## config.mk

```make
export PLATFORM = asap7
export DESIGN_NAME = mult_unit
export DESIGN_NICKNAME = d
export VERILOG_FILES = /design/src/rtl/mult_unit.sv
export SDC_FILE = /design/constraint.sdc
export NUM_CORES = 1
export LEC_CHECK = 0
export BUFFER_PORTS_ARGS = -buffer_cell BUFx2_ASAP7_75t_R
export CAP_MARGIN = 10
export CELL_PAD_IN_SITES_DETAIL_PLACEMENT = 1
export CELL_PAD_IN_SITES_GLOBAL_PLACEMENT = 1
export CORE_MARGIN = 0.75
export CORE_UTILIZATION = 50
export CORNER = TC
export CTS_BUF_LIST = BUFx16f_ASAP7_75t_R
export DETAILED_ROUTE_END_ITERATION = 10
export GPL_TIMING_DRIVEN = 1
export MAX_ROUTING_LAYER = M5
export PLACE_DENSITY_LB_ADDON = 0.1
export SYNTH_ARGS = -nofsm -noshare
export SYNTH_HDL_FRONTEND = slang
export SYNTH_SLANG_ARGS = --single-unit
```

## constraint.sdc

```tcl
# times in ps, capacitances in fF
create_clock -name clk -period 587 [get_ports clk]
set_input_delay 117.4 -clock clk [delete_from_list [all_inputs] [get_ports clk]]
set_output_delay 117.4 -clock clk [all_outputs]
set_load 10 [all_outputs]
```

## src/rtl/mult_unit.sv

```systemverilog
// Iterative RV32M multiplier for MUL, MULH, MULHSU and MULHU.
// Uses a shift-add datapath that retires BITS_PER_CYCLE multiplier bits per clock.
package common_types_pkg;
  typedef enum logic [2:0] {
    ADD_SUB_MUL = 3'b000,
    SLL_MULH    = 3'b001,
    SLT_MULHSU  = 3'b010,
    SLTU_MULHU  = 3'b011
  } funct3_r_t;
endpackage

module mult_unit
  import common_types_pkg::*;
#(
  parameter int WORD_W         = 32,
  parameter int BITS_PER_CYCLE = 1
) (
  input  logic              clk,
  input  logic              nrst,
  input  logic              start,
  input  logic              flush,
  input  logic [2:0]        funct3,
  input  logic [WORD_W-1:0] a,
  input  logic [WORD_W-1:0] b,
  output logic              busy,
  output logic              done,
  output logic [WORD_W-1:0] result
);

  localparam int BPC   = BITS_PER_CYCLE;
  localparam int STEPS = WORD_W / BPC;
  localparam int CNT_W = $clog2(STEPS + 1);

  typedef enum logic [1:0] {IDLE, CALC, FIX} state_t;

  state_t state, state_nxt;

  logic [CNT_W-1:0]    count;
  logic [2*WORD_W-1:0] prod;
  logic [2*WORD_W-1:0] prod_fix;
  logic [WORD_W-1:0]   mcand;
  logic [WORD_W-1:0]   mplier;
  logic [WORD_W-1:0]   mag_a;
  logic [WORD_W-1:0]   mag_b;
  logic [WORD_W+BPC-1:0] acc;
  logic neg, hi_sel;
  logic sgn_a, sgn_b, hi_dec;
  logic last_step;

  always_comb begin
    sgn_a  = 1'b0;
    sgn_b  = 1'b0;
    hi_dec = 1'b0;
    unique case (1'b1)
      (funct3 == SLL_MULH): begin
        sgn_a  = 1'b1;
        sgn_b  = 1'b1;
        hi_dec = 1'b1;
      end
      (funct3 == SLT_MULHSU): begin
        sgn_a  = 1'b1;
        hi_dec = 1'b1;
      end
      (funct3 == SLTU_MULHU): hi_dec = 1'b1;
      default: ;
    endcase
  end

  // 0x80000000 negates to itself, which is its correct unsigned magnitude
  assign mag_a = (sgn_a && a[WORD_W-1]) ? -a : a;
  assign mag_b = (sgn_b && b[WORD_W-1]) ? -b : b;

  assign acc = {{BPC{1'b0}}, prod[2*WORD_W-1:WORD_W]}
             + ({{BPC{1'b0}}, mcand}
             *  {{WORD_W{1'b0}}, mplier[BPC-1:0]});

  assign prod_fix  = neg ? -prod : prod;
  assign last_step = (count == CNT_W'(STEPS - 1));
  assign busy      = (state != IDLE);

  always_comb begin
    state_nxt = state;
    unique case (state)
      IDLE:    if (start) state_nxt = CALC;
      CALC:    if (last_step) state_nxt = FIX;
      FIX:     state_nxt = IDLE;
      default: state_nxt = IDLE;
    endcase
    if (flush) state_nxt = IDLE;
  end

  always_ff @(posedge clk or negedge nrst) begin
    if (!nrst) state <= IDLE;
    else       state <= state_nxt;
  end

  always_ff @(posedge clk or negedge nrst) begin
    if (!nrst) begin
      count  <= '0;
      prod   <= '0;
      mcand  <= '0;
      mplier <= '0;
      neg    <= 1'b0;
      hi_sel <= 1'b0;
      done   <= 1'b0;
      result <= '0;
    end else begin
      done <= 1'b0;
      if (!flush) begin
        unique case (state)
          IDLE: if (start) begin
            mcand  <= mag_a;
            mplier <= mag_b;
            neg    <= (sgn_a && a[WORD_W-1])
                    ^ (sgn_b && b[WORD_W-1]);
            hi_sel <= hi_dec;
            prod   <= '0;
            count  <= '0;
          end
          CALC: begin
            prod   <= {acc, prod[WORD_W-1:BPC]};
            mplier <= mplier >> BPC;
            count  <= count + 1'b1;
          end
          FIX: begin
            result <= hi_sel ? prod_fix[2*WORD_W-1:WORD_W]
                             : prod_fix[WORD_W-1:0];
            done   <= 1'b1;
          end
          default: ;
        endcase
      end
    end
  end

endmodule

```

### Word level (Yosys, flattened, before mapping)

Index checks and enable logic that the tools add are counted.
Widths: inputs -> output; s select.

| word-level totals | value |
|---|---|
| bits in registers | 171 |
| output and inout port bits | 34 |
| logic and storage cells | 56 |

| operators by class | value |
|---|---|
| $add $sub $neg | 5 |
| multiply operators | 1 |
| equality and inequality tests | 9 |
| mux-type cells | 19 |
| bitwise gates (word level) | 2 |
| reductions and logical operators | 11 |

Operator list:

| cell | count |
|---|---|
| $mux 32 | 4 |
| $mux 64 | 2 |
| $pmux 64 s2 | 1 |
| $neg 32->32 | 2 |
| $neg 64->64 | 1 |
| $pmux 32 s2 | 1 |
| $add 32x33->33 | 1 |
| $mul 32x1->33 | 1 |
| $pmux 6 s2 | 1 |
| $add 6x1->6 const B | 1 |
| $eq 3x2->1 const B | 2 |
| $eq 6x5->1 const B | 1 |
| $mux 2 | 3 |
| $mux 6 | 1 |
| $ne 3x3->1 const B | 2 |
| $reduce_and 3->1 | 2 |
| $mux 1 | 5 |
| $pmux 2 s2 | 1 |
| $reduce_and 2->1 | 2 |
| $reduce_bool 2->1 | 2 |
| $eq 3x1->1 const B | 1 |
| $reduce_or 3->1 | 1 |
| $eq 2x1->1 const B | 1 |
| $eq 2x2->1 const B | 1 |
| 6 further kinds | 7 |

### Longest topological paths before layout

Gate-level depths: netlist of the first run.

| depth | value |
|---|---|
| word-level depth | 6 |
| mapped depth | 15 |

### Least setup slack after synthesis of the first run

OpenSTA, ideal clock, no wires.

| timing | value |
|---|---|
| path type | reg-to-reg |
| start point | reg mplier[0] |
| end point | reg prod[55] |
| library setup time | 8.7 ps |
| arrival time | 548.1 ps |
| required time | 578.3 ps |
| path slack | 30.2 ps |
| cell stages (with the launch flop) | 16 |
| buffers on the path | 5 |
| cell sequence | DFFASRHQNx1 BUFx2 BUFx2 BUFx2 BUFx2 BUFx2 NOR2x1 FAx1 AOI221x1 AO221x1 AO221x1 AND4x1 OA21x2 AOI21x1 XNOR2x2 AO32x1 |

| between the ends | value |
|---|---|
| word-level cells in the longest chain between the ends | 3 |

RTL lines:

| what | line | RTL |
|---|---|---|
| start, declared | 42 | `logic [WORD_W-1:0] mplier;` |
| start signal, assigned | 113 | `mplier <= mag_b;` |
| start signal, assigned | 122 | `mplier <= mplier >> BPC;` |
| $mul 32x1->33 | 75 | `* {{WORD_W{1'b0}}, mplier[BPC-1:0]});` |
| $add 32x33->33 | 74 | `+ ({{BPC{1'b0}}, mcand}` |
| $pmux 64 s2 | 110 | `unique case (state)` |
| end signal, assigned | 121 | `prod <= {acc, prod[WORD_W-1:BPC]};` |
| end, declared | 39 | `logic [2*WORD_W-1:0] prod;` |

No other way between the ends.
A chain may end at the register's enable or synchronous reset.

### Worst setup path in the final report of the first run

| timing | value |
|---|---|
| start point | reg mplier[0] |
| end point | reg prod[52] |

Same word-level chain as after synthesis.

==> impl_metrics.env, run 1 <==
export IMPL_wl_m2_microns=1950
export IMPL_finalMaxSlewViolations=0
export IMPL_hold_viol=0
export IMPL_power_density_mw_per_mm2=8460
export IMPL_rsz0062_at_grt="no"
export IMPL_route_detailed_drc=0
export IMPL_antennaDiodeCount=0
export IMPL_register_area_sq_um=64.8
export IMPL_wl_per_cell_microns=2.64
export IMPL_dr_wl_m4_microns=301
export IMPL_vias=15200
export IMPL_m2_usage=0.300
export IMPL_die_h_microns=21.6
export IMPL_start_util=0.505
export IMPL_grt_use_m4=0.0185
export IMPL_tns_ps=0
export IMPL_gr_max_usage_layer="M2"
export IMPL_path_clk_slew_ps=15
export IMPL_drv_cap=0
export IMPL_overflow=0
export IMPL_detail_route_antenna_nets=0
export IMPL_fin_crit_sh=0.906
export IMPL_globalplace_congestion=0.637
export IMPL_rows=74
export IMPL_clk_latency_ps=64
export IMPL_yosys_cell_types_count=43
export IMPL_postCtsHoldBufs=0
export IMPL_ys_seq_area_frac=0.320
export IMPL_nNetsFinal=1739
export IMPL_cts_setup_buffers=0
export IMPL_ys_ff_latch=171
export IMPL_finalSetupViolations=0
export IMPL_htreeDepth=4
export IMPL_fmax_mhz=1880
export IMPL_total_power_uw=1880
export IMPL_die_area_sq_um=468
export IMPL_ctsResizeCount=0
export IMPL_post_dp_hpwl_microns=3620
export IMPL_cts_tree="done"
export IMPL_critical_path_class="reg -> reg"
export IMPL_io_pin_count=105
export IMPL_clockRootBuffer="BUFx16f"
export IMPL_core_sq_um=401
export IMPL_die_w_microns=21.6
export IMPL_area_growth_pct=9.45
export IMPL_max_slew_margin=0.387
export IMPL_crit_path_start_kind="flop"
export IMPL_detail_route_wirelength_microns=4830
export IMPL_vias_per_cell=8.30
export IMPL_grt_max_degree=93
export IMPL_synthArstFlopShare=1.00
export IMPL_ir_drop_v=0.00281
export IMPL_m3_usage=0.269
export IMPL_status="completed"
export IMPL_clockBufferDepth=2
export IMPL_drtPass1Iterations=4
export IMPL_wl_m3_microns=2510
export IMPL_skew_ps=8.64
export IMPL_fin_crit_ps=532
export IMPL_critPathMaxFanout=92
export IMPL_initialDrtViolationCount=326
export IMPL_grt_pass1_vias=14000
export IMPL_synthFlopType="DFFASRHQNx1"
export IMPL_grt_total_usage=0.164
export IMPL_cts_sinks=171
export IMPL_n_fill_cell=2822
export IMPL_synth_area_per_cell_sq_um=0.137
export IMPL_hold_path_class="in -> async"
export IMPL_tightestPinTransition_ps=196
export IMPL_cp_end_kind="flop"
export IMPL_yosysWarnings=1
export IMPL_cp_arrival_ps=567
export IMPL_drive_gt1_frac=0.357
export IMPL_cts_buffers=17
export IMPL_grt_pass1_wl_microns=7460
export IMPL_p_leak_uw=0.171
export IMPL_port_buffers=104
export IMPL_multi_input_area_sq_um=123
export IMPL_synthCells=1484
export IMPL_cp_required_ps=622
export IMPL_syn_cell_area_sq_um=203
[worst max-delay path, stage by stage, from the launching register on]
cell	delay, ps
DFFASRHQNx1	102
BUFx24	52
NOR3x1	47
OR4x1	59
OR3x1	38
OR3x1	33
OR4x1	50
NAND2x1	20
XNOR2x2	38
OAI22x1	13
[flip-flops by register name, summed over array words and instances, names as in the netlist, 2 cells and up]
| name | flops |
|---|---|
| count | 6 |
| mplier | 32 |
| mcand | 32 |
| result | 32 |
| prod | 64 |
| state | 2 |
[power by group]
| part | total, uW | internal [uW] | switching (uW) |
|---|---|---|---|
| Clock | 366 | 209 | 157 |
| Sequential | 522 | 361 | 161 |
| Combinational | 990 | 524 | 466 |
[kinds of logic (layout without fill, tap and decap cells)]
kind of cell	after synthesis	in the layout	share of synthesized area
simple gates	457	457	0.211
compound gates	431	431	0.257
buf+inv	246	272	0.0727
flops	171	171	0.320
xor+xnor	165	165	0.130
fa+ha+maj	13	13	0.00877
other cells	1	171	0.000216
[through the flow]
stage / util / hold slack [ps] / cells / cell area [sq um] / setup slack (ps)
finish: 0.553 / 54.0 / 1828 / 222 / 55.0
global route: 0.553 / 53.9 / 1828 / 222 / 55.3
CTS: 0.553 / 55.0 / 1828 / 222 / 94.4
detailed placement: 0.535 / 59.0 / 1796 / 215 / 63.0
global placement: 0.535 / 58.7 / 1796 / 215 / 65.0
floorplan: - / 55.2 / 1654 / 210 / 30.2
[worst paths after layout]
check / from / endpoint / slack, ps / depth (start not counted)
max: mplier[0] / prod[52] / 55 / 9
min: nrst / mplier[17] / 54 / 1
max reg2reg: mplier[0] / prod[52] / 55 / 9
min reg2reg: result[11] / result[11] / 58 / 1
max in group asynchronous: nrst / result[22] / 393 / 2
min in group clk: result[11] / result[11] / 58 / 1
[synth_stat cells (2+ instances only)]
master	instances	share of area
OAI21x1	35	0.020
OR4x1	26	0.013
AO21x1	93	0.040
AO221x1	7	0.0050
NOR3x1	7	0.0055
OA22x2	5	0.0036
AND4x1	49	0.025
OR3x1	73	0.031
DFFASRHQNx1	171	0.32
AO31x2	5	0.0058
BUFx4	2	0.0010
MAJx2	12	0.0078
AND2x2	45	0.019
OR5x1	12	0.0069
AO211x2	2	0.0023
OA21x2	100	0.050
NAND2x1	63	0.027
AND3x1	47	0.020
AO222x2	4	0.0035
XNOR2x2	116	0.092
OA31x2	2	0.0022
BUFx2	123	0.044
OA222x2	29	0.025
OAI22x1	52	0.037
AOI21x1	21	0.012
BUFx3	3	0.0013
OA211x2	20	0.012
AOI211x1	8	0.0069
INVx1	116	0.025
NOR2x1	53	0.023
AND5x1	27	0.016
OR2x2	54	0.023
BUFx5	2	0.0012
XOR2x2	49	0.039
AOI22x1	19	0.014
AO32x1	25	0.014
[metal layers]
metal  share of wire  vias to the layer above
M6                 0                        0
M5             0.016                        0
M4             0.062                       66
M7                 0                        -
M3              0.52                      737
M2              0.40                     8833
M1                 -                     5531
[area by class of cell]
cell class,count,area share
flip-flops and latches,171,0.292
clock buffers,17,0.0246
tie cells,171,0.0337
clock inverters,15,0.00749
inverters,116,0.0229
multi-input cells,1066,0.555
repair buffers,124,0.0449
well taps,148,0.0194
[cells in the final DEF, fill, tap and decap left out, types with 7 or more instances in the layout]
| cell | count |
|---|---|
| DFFASRHQNx1 | 171 |
| TIEHIx1 | 171 |
| INVx1 | 117 |
| XNOR2x2 | 116 |
| BUFx2 | 103 |
| OA21x2 | 100 |
| AO21x1 | 93 |
| OR3x1 | 73 |
| NAND2x1 | 63 |
| OR2x2 | 54 |
| NOR2x1 | 53 |
| OAI22x1 | 52 |
| XOR2x2 | 49 |
| AND4x1 | 49 |
| AND3x1 | 47 |
| AND2x2 | 45 |
| OAI21x1 | 35 |
| OA222x2 | 29 |
| AND5x1 | 27 |
| OR4x1 | 26 |
| AO32x1 | 25 |
| AOI21x1 | 21 |
| OA211x2 | 20 |
| AOI22x1 | 19 |
| BUFx16f | 17 |
| BUFx3 | 15 |
| OR5x1 | 12 |
| MAJx2 | 12 |
| AOI211x1 | 8 |
| NOR3x1 | 7 |
| AO221x1 | 7 |
Power figures use the tool's default switching activity.
==> inputs of run 2 (changes only) <==
--- a/config.mk
+++ b/config.mk
@@ -16,7 +16,7 @@
 export DETAILED_ROUTE_END_ITERATION = 10
 export GPL_TIMING_DRIVEN = 1
 export MAX_ROUTING_LAYER = M5
-export PLACE_DENSITY_LB_ADDON = 0.1
+export PLACE_DENSITY = 0.91
 export SYNTH_ARGS = -nofsm -noshare
 export SYNTH_HDL_FRONTEND = slang
 export SYNTH_SLANG_ARGS = --single-unit
==> run 2 against run 1 <==
Effect of this change: non-clock buffer count fell by 2; register-to-register slack gained 55 ps; combinational power decreased by 1%; die area unchanged; routed wire length down 2.4%; first-iteration DRC count increased by 1.2%; core utilization fell by 0.20 points; cell area down 0.37%; clock power is 3% lower; critical path depth did not move; flip-flop and latch count is the same; worst setup slack better by 55 ps; critical path type unchanged; highest routed layer unchanged.
==> impl_metrics.env, run 2 (same netlist as run 1, synthesis figures left out) <==
export IMPL_antennaDiodeCount=0
export IMPL_core_sq_um=401
export IMPL_initialDrtViolationCount=330
export IMPL_cts_buffers=17
export IMPL_fin_crit_ps=477
export IMPL_detail_route_wirelength_microns=4710
export IMPL_finalSetupViolations=0
export IMPL_globalplace_congestion=0.661
export IMPL_r2r_end="prod[52]"
export IMPL_largest_reg_flops=64
export IMPL_critPathMaxFanout=62
export IMPL_io_pin_count=105
export IMPL_grt_pass1_vias=13900
export IMPL_cts_tree="done"
export IMPL_stdcell_count=1826
export IMPL_wl_per_cell_microns=2.58
export IMPL_wl_m2_microns=1760
export IMPL_rows=74
export IMPL_ir_drop_v=0.00312
export IMPL_cts_sinks=171
export IMPL_internal_power_uw=1090
export IMPL_hold_end="result[11]"
export IMPL_drive_gt1_frac=0.355
export IMPL_die_area_sq_um=468
export IMPL_nNetsFinal=1737
export IMPL_crit_buf_inv=1
export IMPL_detail_route_antenna_nets=0
export IMPL_start_util=0.505
export IMPL_cts_setup_buffers=0
export IMPL_hold_viol=0
export IMPL_cpLargestDelayFamily="simple AND/OR/NAND/NOR gates"
export IMPL_multi_input_area_sq_um=123
export IMPL_p_clk_frac=0.191
export IMPL_final_area_sq_um=221
export IMPL_critical_path_class="reg -> reg"
export IMPL_cp_required_ps=621
export IMPL_postCtsHoldBufs=0
export IMPL_overflow=0
export IMPL_power_density_mw_per_mm2=8420
export IMPL_register_area_sq_um=64.8
export IMPL_r2r_setup_slack_ps=110
export IMPL_critPathMaxStageDelay_ps=75
export IMPL_top_register="prod"
export IMPL_n_fill_cell=2720
export IMPL_clockRootBuffer="BUFx16f"
export IMPL_route_detailed_drc=0
export IMPL_die_w_microns=21.6
export IMPL_grt_total_usage=0.159
export IMPL_clk_latency_ps=64
export IMPL_power_frac_comb=0.524
export IMPL_r2r_worst_path_cells=9
export IMPL_fin_crit_sh=0.812
export IMPL_p_sw_uw=773
export IMPL_status="completed"
export IMPL_wl_m3_microns=2450
export IMPL_total_power_uw=1860
export IMPL_vias=15200
export IMPL_ctsResizeCount=0
export IMPL_post_dp_hpwl_microns=3540
export IMPL_cp_end_kind="flop"
export IMPL_cp_arrival_ps=511
export IMPL_holdCritStartpoint="result[11]"
export IMPL_path_depth=9
export IMPL_crit_path_start_kind="flop"
export IMPL_drv_cap=0
export IMPL_path_cells="BUFx6f > NOR3x1 > OR4x1 > OR3x1 > OR3x1 > OR4x1 > NAND2x1 > XNOR2x2 > OAI22x1"
export IMPL_grt_max_degree=70
export IMPL_max_slew_margin=0.278
export IMPL_seq_power_share=0.284
export IMPL_hold_path_class="reg -> reg"
export IMPL_clockBufferDepth=2
export IMPL_post_place_cells=1794
export IMPL_rsz0062_at_grt="no"
export IMPL_port_buffers=104
export IMPL_critPathSlowestCell="DFFASRHQNx1"
export IMPL_tightestPinTransition_ps=231
export IMPL_path_clk_slew_ps=12
export IMPL_die_h_microns=21.6
export IMPL_p_leak_uw=0.170
export IMPL_r2r_start="mplier[0]"
export IMPL_htreeDepth=4
export IMPL_drtPass1Iterations=4
export IMPL_swShare=0.415
export IMPL_dr_wl_m4_microns=410
export IMPL_skew_ps=8.51
export IMPL_holdPathStages=1
export IMPL_fmax_mhz=2100
export IMPL_grt_pass1_wl_microns=7310
export IMPL_vias_per_cell=8.35
export IMPL_tns_ps=0
export IMPL_finalMaxSlewViolations=0
export IMPL_placed_cell_area_sq_um=214
export IMPL_most_common_layout_cells="DFFASRHQNx1, TIEHIx1, INVx1"
export IMPL_area_growth_pct=9.04
run 2: changes by cell type in the layout (fill, tap and decap cells not counted), sizes merged:
cell and change:
CKINVDC -1, BUF -2, INV +1
run 2: metrics by stage:
step           utilization  setup slack, ps  hold WS, ps
2_1_floorplan            -             30.2         55.2
3_3_place_gp         0.534             66.2         58.4
3_5_place_dp         0.534             58.5         59.4
4_1_cts              0.551              125         59.1
5_1_grt              0.551              111         59.8
6_report             0.551              110         57.9
run 2: worst max path at each step:
stage                     startpoint  slack (ps)         end
after global placement          b[3]          66  mplier[29]
after floorplan            mplier[0]          30    prod[55]
after global routing       mplier[0]         111    prod[52]
after detailed placement        b[3]          58  mplier[30]
final                      mplier[0]         110    prod[52]
after CTS                    prod[1]         125  result[10]
run 2: worst register-to-register path: stages, from the launching register on:
cell and delay [ps]:
DFFASRHQNx1 75, BUFx6f 47, NOR3x1 79, OR4x1 57, OR3x1 38, OR3x1 34, OR4x1 49, NAND2x1 20
XNOR2x2 38, OAI22x1 13
run 2: final cells by class:
type | count | share of cell area
multi-input cells | 1066 | 0.557
inverters | 116 | 0.0229
well taps | 148 | 0.0195
clock buffers | 17 | 0.0247
repair buffers | 122 | 0.0431
tie cells | 171 | 0.0338
flip-flops and latches | 171 | 0.293
clock inverters | 15 | 0.00574
run 2: layer usage:
layer,up-vias,global-route usage,share of wire
M1,5527,-,-
M2,8711,0.289,0.37
M3,923,0.259,0.52
M4,86,0.0221,0.087
M5,0,0.0235,0.019
M6,0,-,0
M7,-,-,0
run 2: power groups by stage:
stage                     combinational (uW)  sequential (uW)  clock [uW]
after floorplan                          984              404           0
after global placement                   951              526           0
after detailed placement                 966              529           0
after CTS                                968              525         358
after global routing                    1010              535         369
final                                    976              529         356
